<file path="src/rtl/sccb_init_seq.sv">
// Table-driven SCCB bring-up sequencer: walks a {reg_addr, reg_data} ROM and
// issues one SCCB write per entry, with delay entries, an end marker and timeouts.
module sccb_init_seq #(
    parameter int          ADDR_W   = 8,
    parameter logic [7:0]  DEV_ID   = 8'h42,
    parameter logic [1:0]  WR_OP    = 2'b00,
    parameter logic [7:0]  DLY_ADDR = 8'hF0,
    parameter int          TICK_DIV = 100000,
    parameter int          GAP_CYC  = 16,
    parameter int          ACK_TO   = 8,
    parameter int          XFER_TO  = 2000000
) (
    input  logic              clk,
    input  logic              rstn,
    input  logic              go,
    output logic [ADDR_W-1:0] tbl_addr,
    input  logic [15:0]       tbl_data,
    output logic              sccb_start,
    output logic [25:0]       sccb_cmd,
    input  logic              sccb_busy,
    output logic              seq_busy,
    output logic              seq_done,
    output logic              seq_err,
    output logic [ADDR_W:0]   wr_count
);

    localparam int TMR_MAX = (XFER_TO > ACK_TO) ? ((XFER_TO > GAP_CYC) ? XFER_TO : GAP_CYC)
                                                : ((ACK_TO > GAP_CYC) ? ACK_TO : GAP_CYC);
    localparam int TMR_W   = $clog2(TMR_MAX + 1);
    localparam int DLY_MAX = 255 * TICK_DIV;
    localparam int DLY_W   = $clog2(DLY_MAX + 1);

    typedef enum logic [3:0] {
        S_IDLE    = 4'd0,
        S_FETCH   = 4'd1,
        S_ROMWAIT = 4'd2,
        S_DECODE  = 4'd3,
        S_ISSUE   = 4'd4,
        S_ACKWAIT = 4'd5,
        S_XFER    = 4'd6,
        S_GAP     = 4'd7,
        S_DELAY   = 4'd8,
        S_DONE    = 4'd9,
        S_ERROR   = 4'd10
    } state_t;

    state_t              state_q, state_d;
    logic [ADDR_W-1:0]   addr_q, addr_d;
    logic [15:0]         data_q, data_d;
    logic [25:0]         cmd_q, cmd_d;
    logic                start_q, start_d;
    logic [TMR_W-1:0]    tmr_q, tmr_d;
    logic [DLY_W-1:0]    dly_q, dly_d;
    logic [ADDR_W:0]     wr_cnt_q, wr_cnt_d;
    logic                busy_q, busy_d;
    logic                done_q, done_d;
    logic                err_q, err_d;
    state_t              adv_state_s;
    logic [ADDR_W-1:0]   adv_addr_s;

    // State and output registers; async reset aborts any transfer at once.
    always_ff @(posedge clk or negedge rstn) begin
        if (!rstn) begin
            state_q  <= S_IDLE;
            addr_q   <= '0;
            data_q   <= '0;
            cmd_q    <= '0;
            start_q  <= 1'b0;
            tmr_q    <= '0;
            dly_q    <= '0;
            wr_cnt_q <= '0;
            busy_q   <= 1'b0;
            done_q   <= 1'b0;
            err_q    <= 1'b0;
        end else begin
            state_q  <= state_d;
            addr_q   <= addr_d;
            data_q   <= data_d;
            cmd_q    <= cmd_d;
            start_q  <= start_d;
            tmr_q    <= tmr_d;
            dly_q    <= dly_d;
            wr_cnt_q <= wr_cnt_d;
            busy_q   <= busy_d;
            done_q   <= done_d;
            err_q    <= err_d;
        end
    end

    // Next-state logic; sccb_start is decided one cycle early so it is a clean flop output.
    always_comb begin
        state_d  = state_q;
        addr_d   = addr_q;
        data_d   = data_q;
        cmd_d    = cmd_q;
        start_d  = 1'b0;
        tmr_d    = tmr_q;
        dly_d    = dly_q;
        wr_cnt_d = wr_cnt_q;

        // Leaving the last table slot ends the run without an error.
        adv_state_s = (addr_q == {ADDR_W{1'b1}}) ? S_DONE : S_FETCH;
        adv_addr_s  = (addr_q == {ADDR_W{1'b1}}) ? addr_q : addr_q + ADDR_W'(1);

        case (state_q)
            S_IDLE, S_DONE, S_ERROR: begin
                if (go) begin
                    addr_d   = '0;
                    wr_cnt_d = '0;
                    state_d  = S_FETCH;
                end else begin
                    state_d  = state_q;
                end
            end
            S_FETCH:   state_d = S_ROMWAIT;
            S_ROMWAIT: begin
                data_d  = tbl_data;
                state_d = S_DECODE;
            end
            S_DECODE: begin
                if (data_q == 16'hFFFF) begin
                    state_d = S_DONE;
                end else if (data_q[15:8] == DLY_ADDR) begin
                    if (data_q[7:0] == 8'h00) begin
                        state_d = adv_state_s;
                        addr_d  = adv_addr_s;
                    end else begin
                        dly_d   = DLY_W'(data_q[7:0]) * DLY_W'(TICK_DIV);
                        state_d = S_DELAY;
                    end
                end else begin
                    cmd_d   = {WR_OP, DEV_ID, data_q};
                    start_d = !sccb_busy;
                    state_d = S_ISSUE;
                end
            end
            S_ISSUE: begin
                // Without a pulse in flight, wait here while another master owns the bus.
                if (start_q) begin
                    tmr_d   = TMR_W'(1);
                    state_d = S_ACKWAIT;
                end else if (!sccb_busy) begin
                    start_d = 1'b1;
                end else begin
                    start_d = 1'b0;
                end
            end
            S_ACKWAIT: begin
                if (sccb_busy) begin
                    tmr_d   = '0;
                    state_d = S_XFER;
                end else if (tmr_q == TMR_W'(ACK_TO - 1)) begin
                    state_d = S_ERROR;
                end else begin
                    tmr_d   = tmr_q + TMR_W'(1);
                end
            end
            S_XFER: begin
                if (!sccb_busy) begin
                    wr_cnt_d = wr_cnt_q + (ADDR_W + 1)'(1);
                    tmr_d    = '0;
                    state_d  = S_GAP;
                end else if (tmr_q == TMR_W'(XFER_TO - 1)) begin
                    state_d  = S_ERROR;
                end else begin
                    tmr_d    = tmr_q + TMR_W'(1);
                end
            end
            S_GAP: begin
                if (tmr_q == TMR_W'(GAP_CYC - 1)) begin
                    state_d = adv_state_s;
                    addr_d  = adv_addr_s;
                end else begin
                    tmr_d   = tmr_q + TMR_W'(1);
                end
            end
            S_DELAY: begin
                if (dly_q == DLY_W'(1)) begin
                    state_d = adv_state_s;
                    addr_d  = adv_addr_s;
                end else begin
                    dly_d   = dly_q - DLY_W'(1);
                end
            end
            default: state_d = S_IDLE;
        endcase

        busy_d = !((state_d == S_IDLE) || (state_d == S_DONE) || (state_d == S_ERROR));
        done_d = (state_d == S_DONE);
        err_d  = (state_d == S_ERROR);
    end

    assign tbl_addr   = addr_q;
    assign sccb_start = start_q;
    assign sccb_cmd   = cmd_q;
    assign seq_busy   = busy_q;
    assign seq_done   = done_q;
    assign seq_err    = err_q;
    assign wr_count   = wr_cnt_q;

endmodule

</file>
<file path="config.mk">
export PLATFORM = asap7
export DESIGN_NAME = sccb_init_seq
export DESIGN_NICKNAME = d
export VERILOG_FILES = /design/src/rtl/sccb_init_seq.sv
export SDC_FILE = /design/constraint.sdc
export NUM_CORES = 1
export LEC_CHECK = 0
export BUFFER_PORTS_ARGS = -buffer_cell BUFx2_ASAP7_75t_R
export CORE_UTILIZATION = 45
export CORNER = TC
export CTS_BUF_LIST = BUFx2_ASAP7_75t_R BUFx4_ASAP7_75t_R BUFx8_ASAP7_75t_R
export DETAILED_ROUTE_END_ITERATION = 16
export PLACE_DENSITY_LB_ADDON = 0.3
export SYNTH_ARGS = -nofsm -noshare
export SYNTH_HDL_FRONTEND = slang
export SYNTH_SLANG_ARGS = --single-unit
</file>
<file path="constraint.sdc">
# times in ps, capacitances in fF
create_clock -name clk -period 620 [get_ports clk]
set_input_delay 124 -clock clk [delete_from_list [all_inputs] [get_ports clk]]
set_output_delay 124 -clock clk [all_outputs]
set_load 0.5 [all_outputs]
</file>
==> results.yml, run 1 <==
cells_and_area:
  layout-drive-gt1-share_pct: 30.0
  syn_to_final_growth_pct: 11.0
  fin_cells: 1154
  nets: 1062
  num_antenna_cells: 0
timing:
  hold_viol_final: 0
  finClkSkew_ps: 7.03
  slew_headroom_pct: 22.8
  worst_pin_slew_ps: 247
  fin_tns_setup_ps: 0
  min_period_ps: 591
  setup_viol: 0
  slew_viol_final: 0
  period_share_pct: 95.3
  max_freq_ghz: 1.69
  rsz0062_at_grt: "no"
synthesis:
  syn_area_um2: 117
  async_flop_share_pct: 100
  synth_top_cell_area_share_pct: 33.7
  synthTopCellsByArea: "DFFASRHQNx1 34%, AO21x1 5.8%, XNOR2x2 4.7%"
  yosys_warnings: 1
  syn_area_per_cell_um2: 0.132
  synth_ff_type: "DFFASRHQNx1"
  ys_seq_area_share_pct: 33.7
  yosysTopAreaCell: "DFFASRHQNx1"
  synthCells: 886
  ys_seq_elements: 104
  synth.distinct_cells: 42
floorplan:
  die_x_um: 18.1
  dieArea_um2: 329
  core_area_um2: 256
  die_h_um: 18.1
  ioPinCount: 67
  rows: 59
  initial_core_util_pct: 45.7
worst_setup_path:
  worst_setup_path_start_kind: "register"
  cp-endpoint: "dly_q[19]$_DFFE_PN0P_"
  path_cells: "BUFx3, OR2x2, FAx1, NAND2x1, FAx1, AO31x2, AO31x2, AO32x1, OA211x2, OR4x1, OA211x2, OAI21x1"
  critPathLaunch: "data_q[2]$_DFFE_PN0P_"
  cpMaxStageDelayCell: "FAx1"
  timing.rr.start: "data_q[2]$_DFFE_PN0P_"
  arrival_ps: 643
  r2r_slack_ps: 29
  cp-end-kind: "register"
  cpPeakStageDelay_ps: 85
  r2r-end: "dly_q[19]$_DFFE_PN0P_"
  cp.required_ps: 672
  path_max_fanout: 29
  critPathKind: "register to register"
  rr_worst_depth: 12
place:
  portBuffers: 58
  numPlacedInstances: 1135
  place_congestion: 0.579
  dp_hpwl_mm: 1.78
job:
  max_cap_violations: 0
cts:
  h-tree-depth: 3
  cts_buffers: 9
  holdBufCountCts: 0
  cts_setup_buffers: 0
  ctsResizeCount: 0
  cts_tree: "done"
  clkTransAtPathRegs_ps: 35
  cts_sinks: 104
  clock_tree.buffer_depth: 2
  root_buffer: "BUFx4"
  insertion_delay_ps: 71
global_route:
  grt_pass1_wl_mm: 3.84
  grt_pass1_vias: 7670
  grt_usage_pct: 8.87
  grt_max_degree: 70
  overflow: 0
routing:
  ant_nets: 0
  drt-pass1-iter-count: 4
  route.m3.wl_mm: 1.18
  m4_length_um: 201
  via_per_inst: 7.34
  drt_iter0_drc: 153
  wl_per_cell_um: 2.06
  drc: 0
  via_count: 8466
  totalWireLength_mm: 2.37
  wl_m2_um: 959
power:
  worst_ir_drop_vdd_uv: 2560
  power_switching_mw: 0.453
  pwr-share-comb_pct: 61.8
  power_leakage_nw: 101
  power.internal_mw: 0.556
  p_sw_share_pct: 44.9
  power.density_nw_per_um2: 7760
  pwr-share-clk_pct: 11.6
  power_frac_seq_pct: 26.6
worst_hold_path:
  hp-class: "register to register"
run_status:
  outcome: "complete, no violations"
## sequential cells by signal, summed over array words and instances (netlist names)
signal / count
sccb_cmd: 17
seq_busy: 1
tmr_q: 21
state_q: 4
tbl_addr: 8
sccb_start: 1
wr_count: 9
seq_err: 1
data_q: 16
dly_q: 25
seq_done: 1
## power by group through the flow
| stage | combinational, mW | clock [mW] | sequential, mW |
|---|---|---|---|
| after detailed placement | 0.622 | 0 | 0.274 |
| after floorplan | 0.543 | 0 | 0.261 |
| final | 0.624 | 0.117 | 0.268 |
| after CTS | 0.623 | 0.117 | 0.268 |
| after global routing | 0.653 | 0.123 | 0.272 |
| after global placement | 0.619 | 0 | 0.273 |
## cell families (layout without fill, tap and decap cells)
logic type               after synthesis  count (layout)  synth area share (%)
AND/OR/NAND/NOR                      332             332                  26.5
XOR/XNOR                              54              54                  7.41
adder cells (fa/ha/maj)               18              18                  2.70
other                                  2             112                0.0747
flip-flops                           104             104                  33.7
buffers and inverters                147             187                  7.05
AO/OA/AOI/OAI                        229             229                  22.5
## worst max-delay path, delay by kind of cell (launching register included)
family          cells  cell delay (ps)
compound gates      6              183
flops               1               74
buf+inv             1               52
simple gates        3              112
fa+ha+maj           2              149
## metrics by stage
| step | hold WS [ps] | setup WS [ps] | total power [mW] | util (%) | cell area, µm² |
|---|---|---|---|---|---|
| final | 57.5 | 29.0 | 1.01 | 50.7 | 130 |
| after global routing | 60.4 | 5.52 | 1.05 | 50.7 | 130 |
| after CTS | 57.4 | 4.88 | 1.01 | 50.6 | 130 |
| after detailed placement | 59.4 | 9.78 | 0.896 | 49.5 | 127 |
| after global placement | 58.8 | 18.7 | 0.892 | 49.5 | 127 |
| after floorplan | 54.8 | 4.92 | 0.804 | - | 122 |
## worst min-delay path by stage
stage | start | to | slack [ps] | cells after the start
final | dly_q[15]$_DFFE_PN0P_ | dly_q[15]$_DFFE_PN0P_ | 57 | 1
after global routing | dly_q[15]$_DFFE_PN0P_ | dly_q[15]$_DFFE_PN0P_ | 60 | 1
after global placement | dly_q[15]$_DFFE_PN0P_ | dly_q[15]$_DFFE_PN0P_ | 59 | 1
after CTS | dly_q[15]$_DFFE_PN0P_ | dly_q[15]$_DFFE_PN0P_ | 57 | 1
after detailed placement | dly_q[15]$_DFFE_PN0P_ | dly_q[15]$_DFFE_PN0P_ | 59 | 1
after floorplan | dly_q[15]$_DFFE_PN0P_ | dly_q[15]$_DFFE_PN0P_ | 55 | 1
## cell usage in the layout (no fill, tap or decap), types with 20 or more instances in the layout
cell type	Yosys	final
AND4x1	28	28
OA21x2	46	46
OR2x2	27	27
AND3x1	49	49
OR3x1	42	42
AO21x1	77	77
AOI21x1	20	20
TIEHIx1	1	104
AND2x2	50	50
BUFx3	8	21
DFFASRHQNx1	104	104
INVx1	91	91
OAI21x1	21	21
BUFx2	45	57
XNOR2x2	34	34
NOR2x1	36	36
NAND2x1	56	56
## cell usage after synthesis (all sizes together) (6+ instances only)
library cell / count
DFFASRHQN: 104
INV: 92
AO21: 77
NAND2: 56
BUF: 55
AND2: 52
AND3: 49
OA21: 46
OR3: 42
NOR2: 36
XNOR2: 35
AND4: 28
OR2: 27
OAI21: 21
AOI21: 20
XOR2: 19
OR4: 16
AO32: 13
FA: 11
OA211: 11
OAI22: 9
AND5: 8
MAJ: 7
OR5: 7
NOR3: 6
## metal layers
layer | track usage [%] | part of all wire, % | vias to the layer above
M7 | 0 | 0 | -
M6 | 0 | 0 | 0
M5 | 1.23 | 1.4 | 0
M4 | 2.06 | 8.5 | 40
M3 | 17.8 | 50 | 413
M2 | 22.2 | 40 | 4793
M1 | - | - | 3220
## final cells by class
class,count,area [µm²]
tap,118,3.44
inverter,92,4.04
tie,112,4.90
sequential,104,39.4
multi-input combinational,633,69.3
clock buffer,9,0.919
fill,1372,126
clock inverter,7,1.84
timing repair buffer,79,6.14
No activity file was read; power rests on OpenSTA's default activity.
==> run 2: changes to the inputs <==
ABC_AREA = 1   (was not set)
HOLD_SLACK_MARGIN = 15.0   (was not set)
==> run 2 against run 1 <==
Routed wire length decreased by 1.9%. Worst hold slack worse by 1.2 ps. Count of clock-buffer cells in the layout is the same. Register-to-register slack better by 29 ps. Die area rose by 2.9%. Sequential share of layout area decreased by 0.68 points. First-iteration DRC count down 4.6%.
==> results.yml, run 2 <==
cells_and_area:
  final_common_cell: "INVx1"
  top_register: "dly_q"
  num_antenna_cells: 0
  syn_to_final_growth_pct: 10.0
  layout-drive-gt1-share_pct: 21.5
  nets: 1164
  layout_common_cells: "161 x INVx1, 104 x DFFASRHQNx1, 104 x TIEHIx1"
  largest_reg_flops: 25
  fillers: 1453
worst_setup_path:
  timing.rr.start: "data_q[6]$_DFFE_PN0P_"
  r2r_slack_ps: 58
  worst_setup_path_start_kind: "register"
  arrival_ps: 613
  cp.required_ps: 671
  rr_worst_depth: 14
  cp-end-kind: "register"
  path_max_fanout: 10
  critPathKind: "register to register"
  r2r-end: "dly_q[19]$_DFFE_PN0P_"
synthesis:
  ys_seq_elements: 104
  yosysTopAreaCell: "DFFASRHQNx1"
  synth_ff_type: "DFFASRHQNx1"
  async_flop_share_pct: 100
  synth_common_cells: "161 x INVx1, 104 x DFFASRHQNx1, 98 x NOR2x1"
  yosysMostFrequentCell: "INVx1"
  ys_seq_area_share_pct: 32.6
  yosys_warnings: 1
  syn_area_um2: 121
  synthTopCellsByArea: "DFFASRHQNx1 33%, NOR2x1 7.1%, OAI21x1 6.0%"
  syn_area_per_cell_um2: 0.123
  synth.distinct_cells: 41
  synthCells: 983
  synth_top_cell_area_share_pct: 32.6
routing:
  totalWireLength_mm: 2.33
  wl_per_cell_um: 1.85
  drc: 0
  drt-pass1-iter-count: 4
  ant_nets: 0
  via_per_inst: 6.84
  drt_iter0_drc: 146
  via_count: 8597
global_route:
  grt_pass1_vias: 7641
  overflow: 0
  grt_usage_pct: 8.37
  grt_pass1_wl_mm: 3.78
  grt_max_degree: 105
cts:
  root_buffer: "BUFx4"
  cts_tree: "done"
  holdBufCountCts: 0
  cts_buffers: 9
  cts_setup_buffers: 0
  ctsResizeCount: 0
  clock_tree.buffer_depth: 2
  clkTransAtPathRegs_ps: 32
  h-tree-depth: 3
  insertion_delay_ps: 70
  cts_sinks: 104
worst_hold_path:
  min_delay_path_depth: 1
  holdPathEnd: "tbl_addr[3]$_DFFE_PN0P_"
  hp-class: "register to register"
  worstHoldStart: "tbl_addr[3]$_DFFE_PN0P_"
run_status:
  outcome: "complete, no violations"
floorplan:
  die_h_um: 18.4
  rows: 60
  ioPinCount: 67
  die_x_um: 18.4
  dieArea_um2: 338
  initial_core_util_pct: 45.7
  core_area_um2: 264
timing:
  fin_tns_setup_ps: 0
  period_share_pct: 90.6
  slew_viol_final: 0
  worst_pin_slew_ps: 191
  min_period_ps: 562
  rsz0062_at_grt: "no"
  finClkSkew_ps: 7.04
  hold_viol_final: 0
  setup_viol: 0
  max_freq_ghz: 1.78
  slew_headroom_pct: 40.3
place:
  dp_hpwl_mm: 1.80
  place_congestion: 0.582
  portBuffers: 58
job:
  max_cap_violations: 0
[run 2: cell types whose count changed after synthesis, moves of 19 or more]
cell     delta
AOI21x1    +34
INVx1      +70
NAND2x1    +19
NOR2x1     +62
OAI21x1    +41
OR2x2      -25
OR3x1      -28
XNOR2x2    -26
[run 2: logic make-up after synthesis]
| kind of cell | after synthesis | share of synthesized area (%) |
|---|---|---|
| AOI/OAI and AO/OA | 265 | 24.0 |
| xor gates and xnor gates | 44 | 5.84 |
| adders and majority gates | 11 | 1.86 |
| buffers and inverters | 208 | 9.03 |
| DFF | 104 | 32.6 |
| other | 2 | 0.0724 |
| and+or+nand+nor | 349 | 26.6 |
[run 2: worst max-delay path by stage]
| stage | endpoint | slack [ps] | cells past startpoint | startpoint |
|---|---|---|---|---|
| 2_1_floorplan | dly_q[19]$_DFFE_PN0P_ | 101 | 16 | data_q[4]$_DFFE_PN0P_ |
| 3_3_place_gp | dly_q[19]$_DFFE_PN0P_ | 68 | 14 | data_q[6]$_DFFE_PN0P_ |
| 3_5_place_dp | dly_q[19]$_DFFE_PN0P_ | 58 | 14 | data_q[6]$_DFFE_PN0P_ |
| 4_1_cts | dly_q[19]$_DFFE_PN0P_ | 56 | 14 | data_q[6]$_DFFE_PN0P_ |
| 5_1_grt | dly_q[19]$_DFFE_PN0P_ | 31 | 14 | data_q[6]$_DFFE_PN0P_ |
| 6_report | dly_q[19]$_DFFE_PN0P_ | 58 | 14 | data_q[6]$_DFFE_PN0P_ |
[run 2: final cells by class]
| cell class | count | area, µm² | area share [%] |
|---|---|---|---|
| multi-input cells | 669 | 70.4 | 53.0 |
| flip-flops and latches | 104 | 39.4 | 29.7 |
| inverters | 168 | 7.54 | 5.67 |
| repair buffers | 69 | 5.26 | 3.96 |
| tie cells | 112 | 4.90 | 3.69 |
| well taps | 120 | 3.50 | 2.63 |
| clock inverters | 6 | 1.01 | 0.757 |
| clock buffers | 9 | 0.919 | 0.691 |
[run 2: per-layer routing]
metal / GRT usage (%) / wire length (µm) / share of wire, % / up-vias
M7: 0 / 0 / 0 / -
M3: 16.4 / 1130 / 49 / 399
M1: - / - / - / 3359
M5: 1.54 / 33 / 1.4 / 0
M6: 0 / 0 / 0 / 0
M4: 1.63 / 205 / 8.8 / 43
M2: 21.4 / 957 / 41 / 4796
[run 2: stage by stage]
| stage | hold slack (ps) | area (µm²) | util, % | worst slack (ps) | std cells |
|---|---|---|---|---|---|
| after detailed placement | 58.6 | 131 | 49.6 | 57.8 | 1242 |
| after CTS | 57.0 | 133 | 50.3 | 56.2 | 1257 |
| after floorplan | 56.1 | 126 | - | 101 | 1093 |
| final | 56.3 | 133 | 50.3 | 58.0 | 1257 |
| after global routing | 58.5 | 133 | 50.3 | 31.3 | 1257 |
| after global placement | 58.0 | 131 | 49.6 | 68.1 | 1242 |
[run 2: worst max-delay path: stages (launching register included)]
cell and delay [ps]:
DFFASRHQNx1 117, FAx1 80, INVx1 21, FAx1 52, INVx1 21, FAx1 77
OA21x2 40, OAI21x1 13, OAI21x1 23, NAND2x1 21, NOR2x1 22, NOR2x1 15
NOR2x1 14, OAI21x1 11, AOI21x1 15
Power of run 2 is left out: the tool's default activity adds up to more than one toggle a clock period on the data nets, which glitch-free logic cannot reach.
==> run 3: changes to the inputs <==
CELL_PAD_IN_SITES_DETAIL_PLACEMENT = 1   (was not set)
CELL_PAD_IN_SITES_GLOBAL_PLACEMENT = 1   (was not set)
clock period = 490 ps   (was 620 ps; I/O delays follow)
==> run 3 against run 2 <==
Worst setup slack got worse by 49 ps. Sequential cell count did not move. Via count rose by 3.8%. Fmax rose by 17%. Final cell count rose by 3.9%. Worst hold slack worse by 30 ps. Register-to-register slack worse by 49 ps. Die area unchanged. Critical path type unchanged. Critical endpoint unchanged. Highest routed layer unchanged.
==> results.yml, run 3 (synthesized netlist as in run 2, its figures left out) <==
floorplan:
  die_h_um: 18.4
  ioPinCount: 67
  die_x_um: 18.4
  core_area_um2: 264
  dieArea_um2: 338
  rows: 60
  initial_core_util_pct: 45.7
routing:
  ant_nets: 0
  via_per_inst: 6.83
  totalWireLength_mm: 2.59
  drc: 0
  drt_iter0_drc: 207
  via_count: 8925
  wl_m2_mm: 1.07
  route.m3.wl_mm: 1.30
  drt-pass1-iter-count: 4
  wl_per_cell_um: 1.98
  m4_length_um: 186
timing:
  holdWs_ps: 25.9
  period_share_pct: 98.2
  min_period_ps: 481
  slew_viol_final: 0
  setup_viol: 0
  hold_viol_final: 0
  finClkSkew_ps: 6.48
  max_freq_ghz: 2.08
  rsz0062_at_grt: "yes"
  worst_pin_slew_ps: 272
  slew_headroom_pct: 15.0
run_status:
  outcome: "complete, no violations"
cts:
  clkTransAtPathRegs_ps: 37
  clock_tree.buffer_depth: 2
  cts_sinks: 104
  holdBufCountCts: 0
  cts_buffers: 9
  cts_tree: "done"
  root_buffer: "BUFx4"
  h-tree-depth: 3
  insertion_delay_ps: 71
cells_and_area:
  syn_to_final_growth_pct: 13.7
  top_register: "dly_q"
  fillers: 1952
  nets: 1212
  largest_reg_flops: 25
  layout_common_cells: "160 x INVx1, 104 x DFFASRHQNx1, 104 x TIEHIx1"
  stdcell_area_um2: 137
  layout-drive-gt1-share_pct: 24.9
  final_common_cell: "INVx1"
  num_antenna_cells: 0
global_route:
  grt_use_m4_pct: 1.77
  use_m3_pct: 19.0
  grt_pass1_wl_mm: 4.17
  top_usage_layer: "M2"
  grt_usage_pct: 9.33
  grt_use_m2_pct: 23.2
  overflow: 0
  grt_pass1_vias: 8356
  grt_max_degree: 60
place:
  placed_area_um2: 134
  place_congestion: 0.584
  dp_hpwl_mm: 2.06
  portBuffers: 58
worst_setup_path:
  timing.rr.start: "data_q[6]$_DFFE_PN0P_"
  r2r_slack_ps: 9
  cp.required_ps: 542
  path_max_fanout: 5
  arrival_ps: 533
  worst_setup_path_start_kind: "register"
  cp-end-kind: "register"
  critPathKind: "register to register"
  r2r-end: "dly_q[19]$_DFFE_PN0P_"
  rr_worst_depth: 16
worst_hold_path:
  hp-class: "primary input to async pin"
job:
  max_cap_violations: 0
==> run 3: area by class of cell <==
| type | instances | area [µm²] | share of cell area [%] |
|---|---|---|---|
| Timing Repair Buffer | 117 | 9.58 | 6.97 |
| Multi-Input combinational cell | 669 | 70.5 | 51.3 |
| Sequential cell | 104 | 39.4 | 28.7 |
| Tap cell | 120 | 3.50 | 2.55 |
| Clock inverter | 6 | 0.904 | 0.658 |
| Inverter | 168 | 7.60 | 5.53 |
| Tie cell | 112 | 4.90 | 3.57 |
| Clock buffer | 10 | 0.991 | 0.722 |
==> run 3: metal layers <==
metal  part of all wire (%)  vias up
M7                        0        -
M6                        0        0
M5                      1.3        0
M4                      7.2       36
M3                       50      375
M2                       41     5058
M1                        -     3456
==> run 3: per-stage QoR <==
stage	instances	setup slack, ps	setup TNS, ps	utilization (%)
after detailed placement	1276	-10.5	-12.5	50.8
after global routing	1306	-14.8	-64.0	52.0
final	1306	8.92	0	52.0
after floorplan	1093	1.22	0	-
after global placement	1276	1.60	0	50.8
after CTS	1296	1.82	0	51.6
==> run 3: repair_timing <==
| action | in CTS | in global routing |
|---|---|---|
| hold endpoints to repair | 0 | 0 |
| setup endpoints to repair | 4 | 10 |
| pin swaps | 0 | 17 |
| setup buffers | 4 | 10 |
| cloned | 0 | 0 |
| resized for setup | 0 | 1 |
==> run 3: how the worst max path moves through the flow <==
stage	slack, ps	endpoint	startpoint	cells past startpoint
after global routing	-15	dly_q[19]$_DFFE_PN0P_	data_q[6]$_DFFE_PN0P_	16
after CTS	2	dly_q[19]$_DFFE_PN0P_	data_q[6]$_DFFE_PN0P_	16
after floorplan	1	dly_q[19]$_DFFE_PN0P_	data_q[2]$_DFFE_PN0P_	16
final	9	dly_q[19]$_DFFE_PN0P_	data_q[6]$_DFFE_PN0P_	16
after global placement	2	dly_q[19]$_DFFE_PN0P_	data_q[4]$_DFFE_PN0P_	15
after detailed placement	-11	dly_q[19]$_DFFE_PN0P_	data_q[4]$_DFFE_PN0P_	15
==> run 3: critical path, cell delays in order, from the launching register on <==
cell,delay [ps]
DFFASRHQNx1,79
BUFx6f,29
INVx4,8
NAND2x2,17
AOI21x1,17
INVx1,16
AND3x1,28
NOR2x1,15
FAx1,75
INVx1,27
XOR2x2,34
OAI21x1,22
OAI21x1,32
NOR2x1,21
NOR2x1,15
OAI21x1,12
AOI21x1,14
Power of run 3 is left out for the same reason.
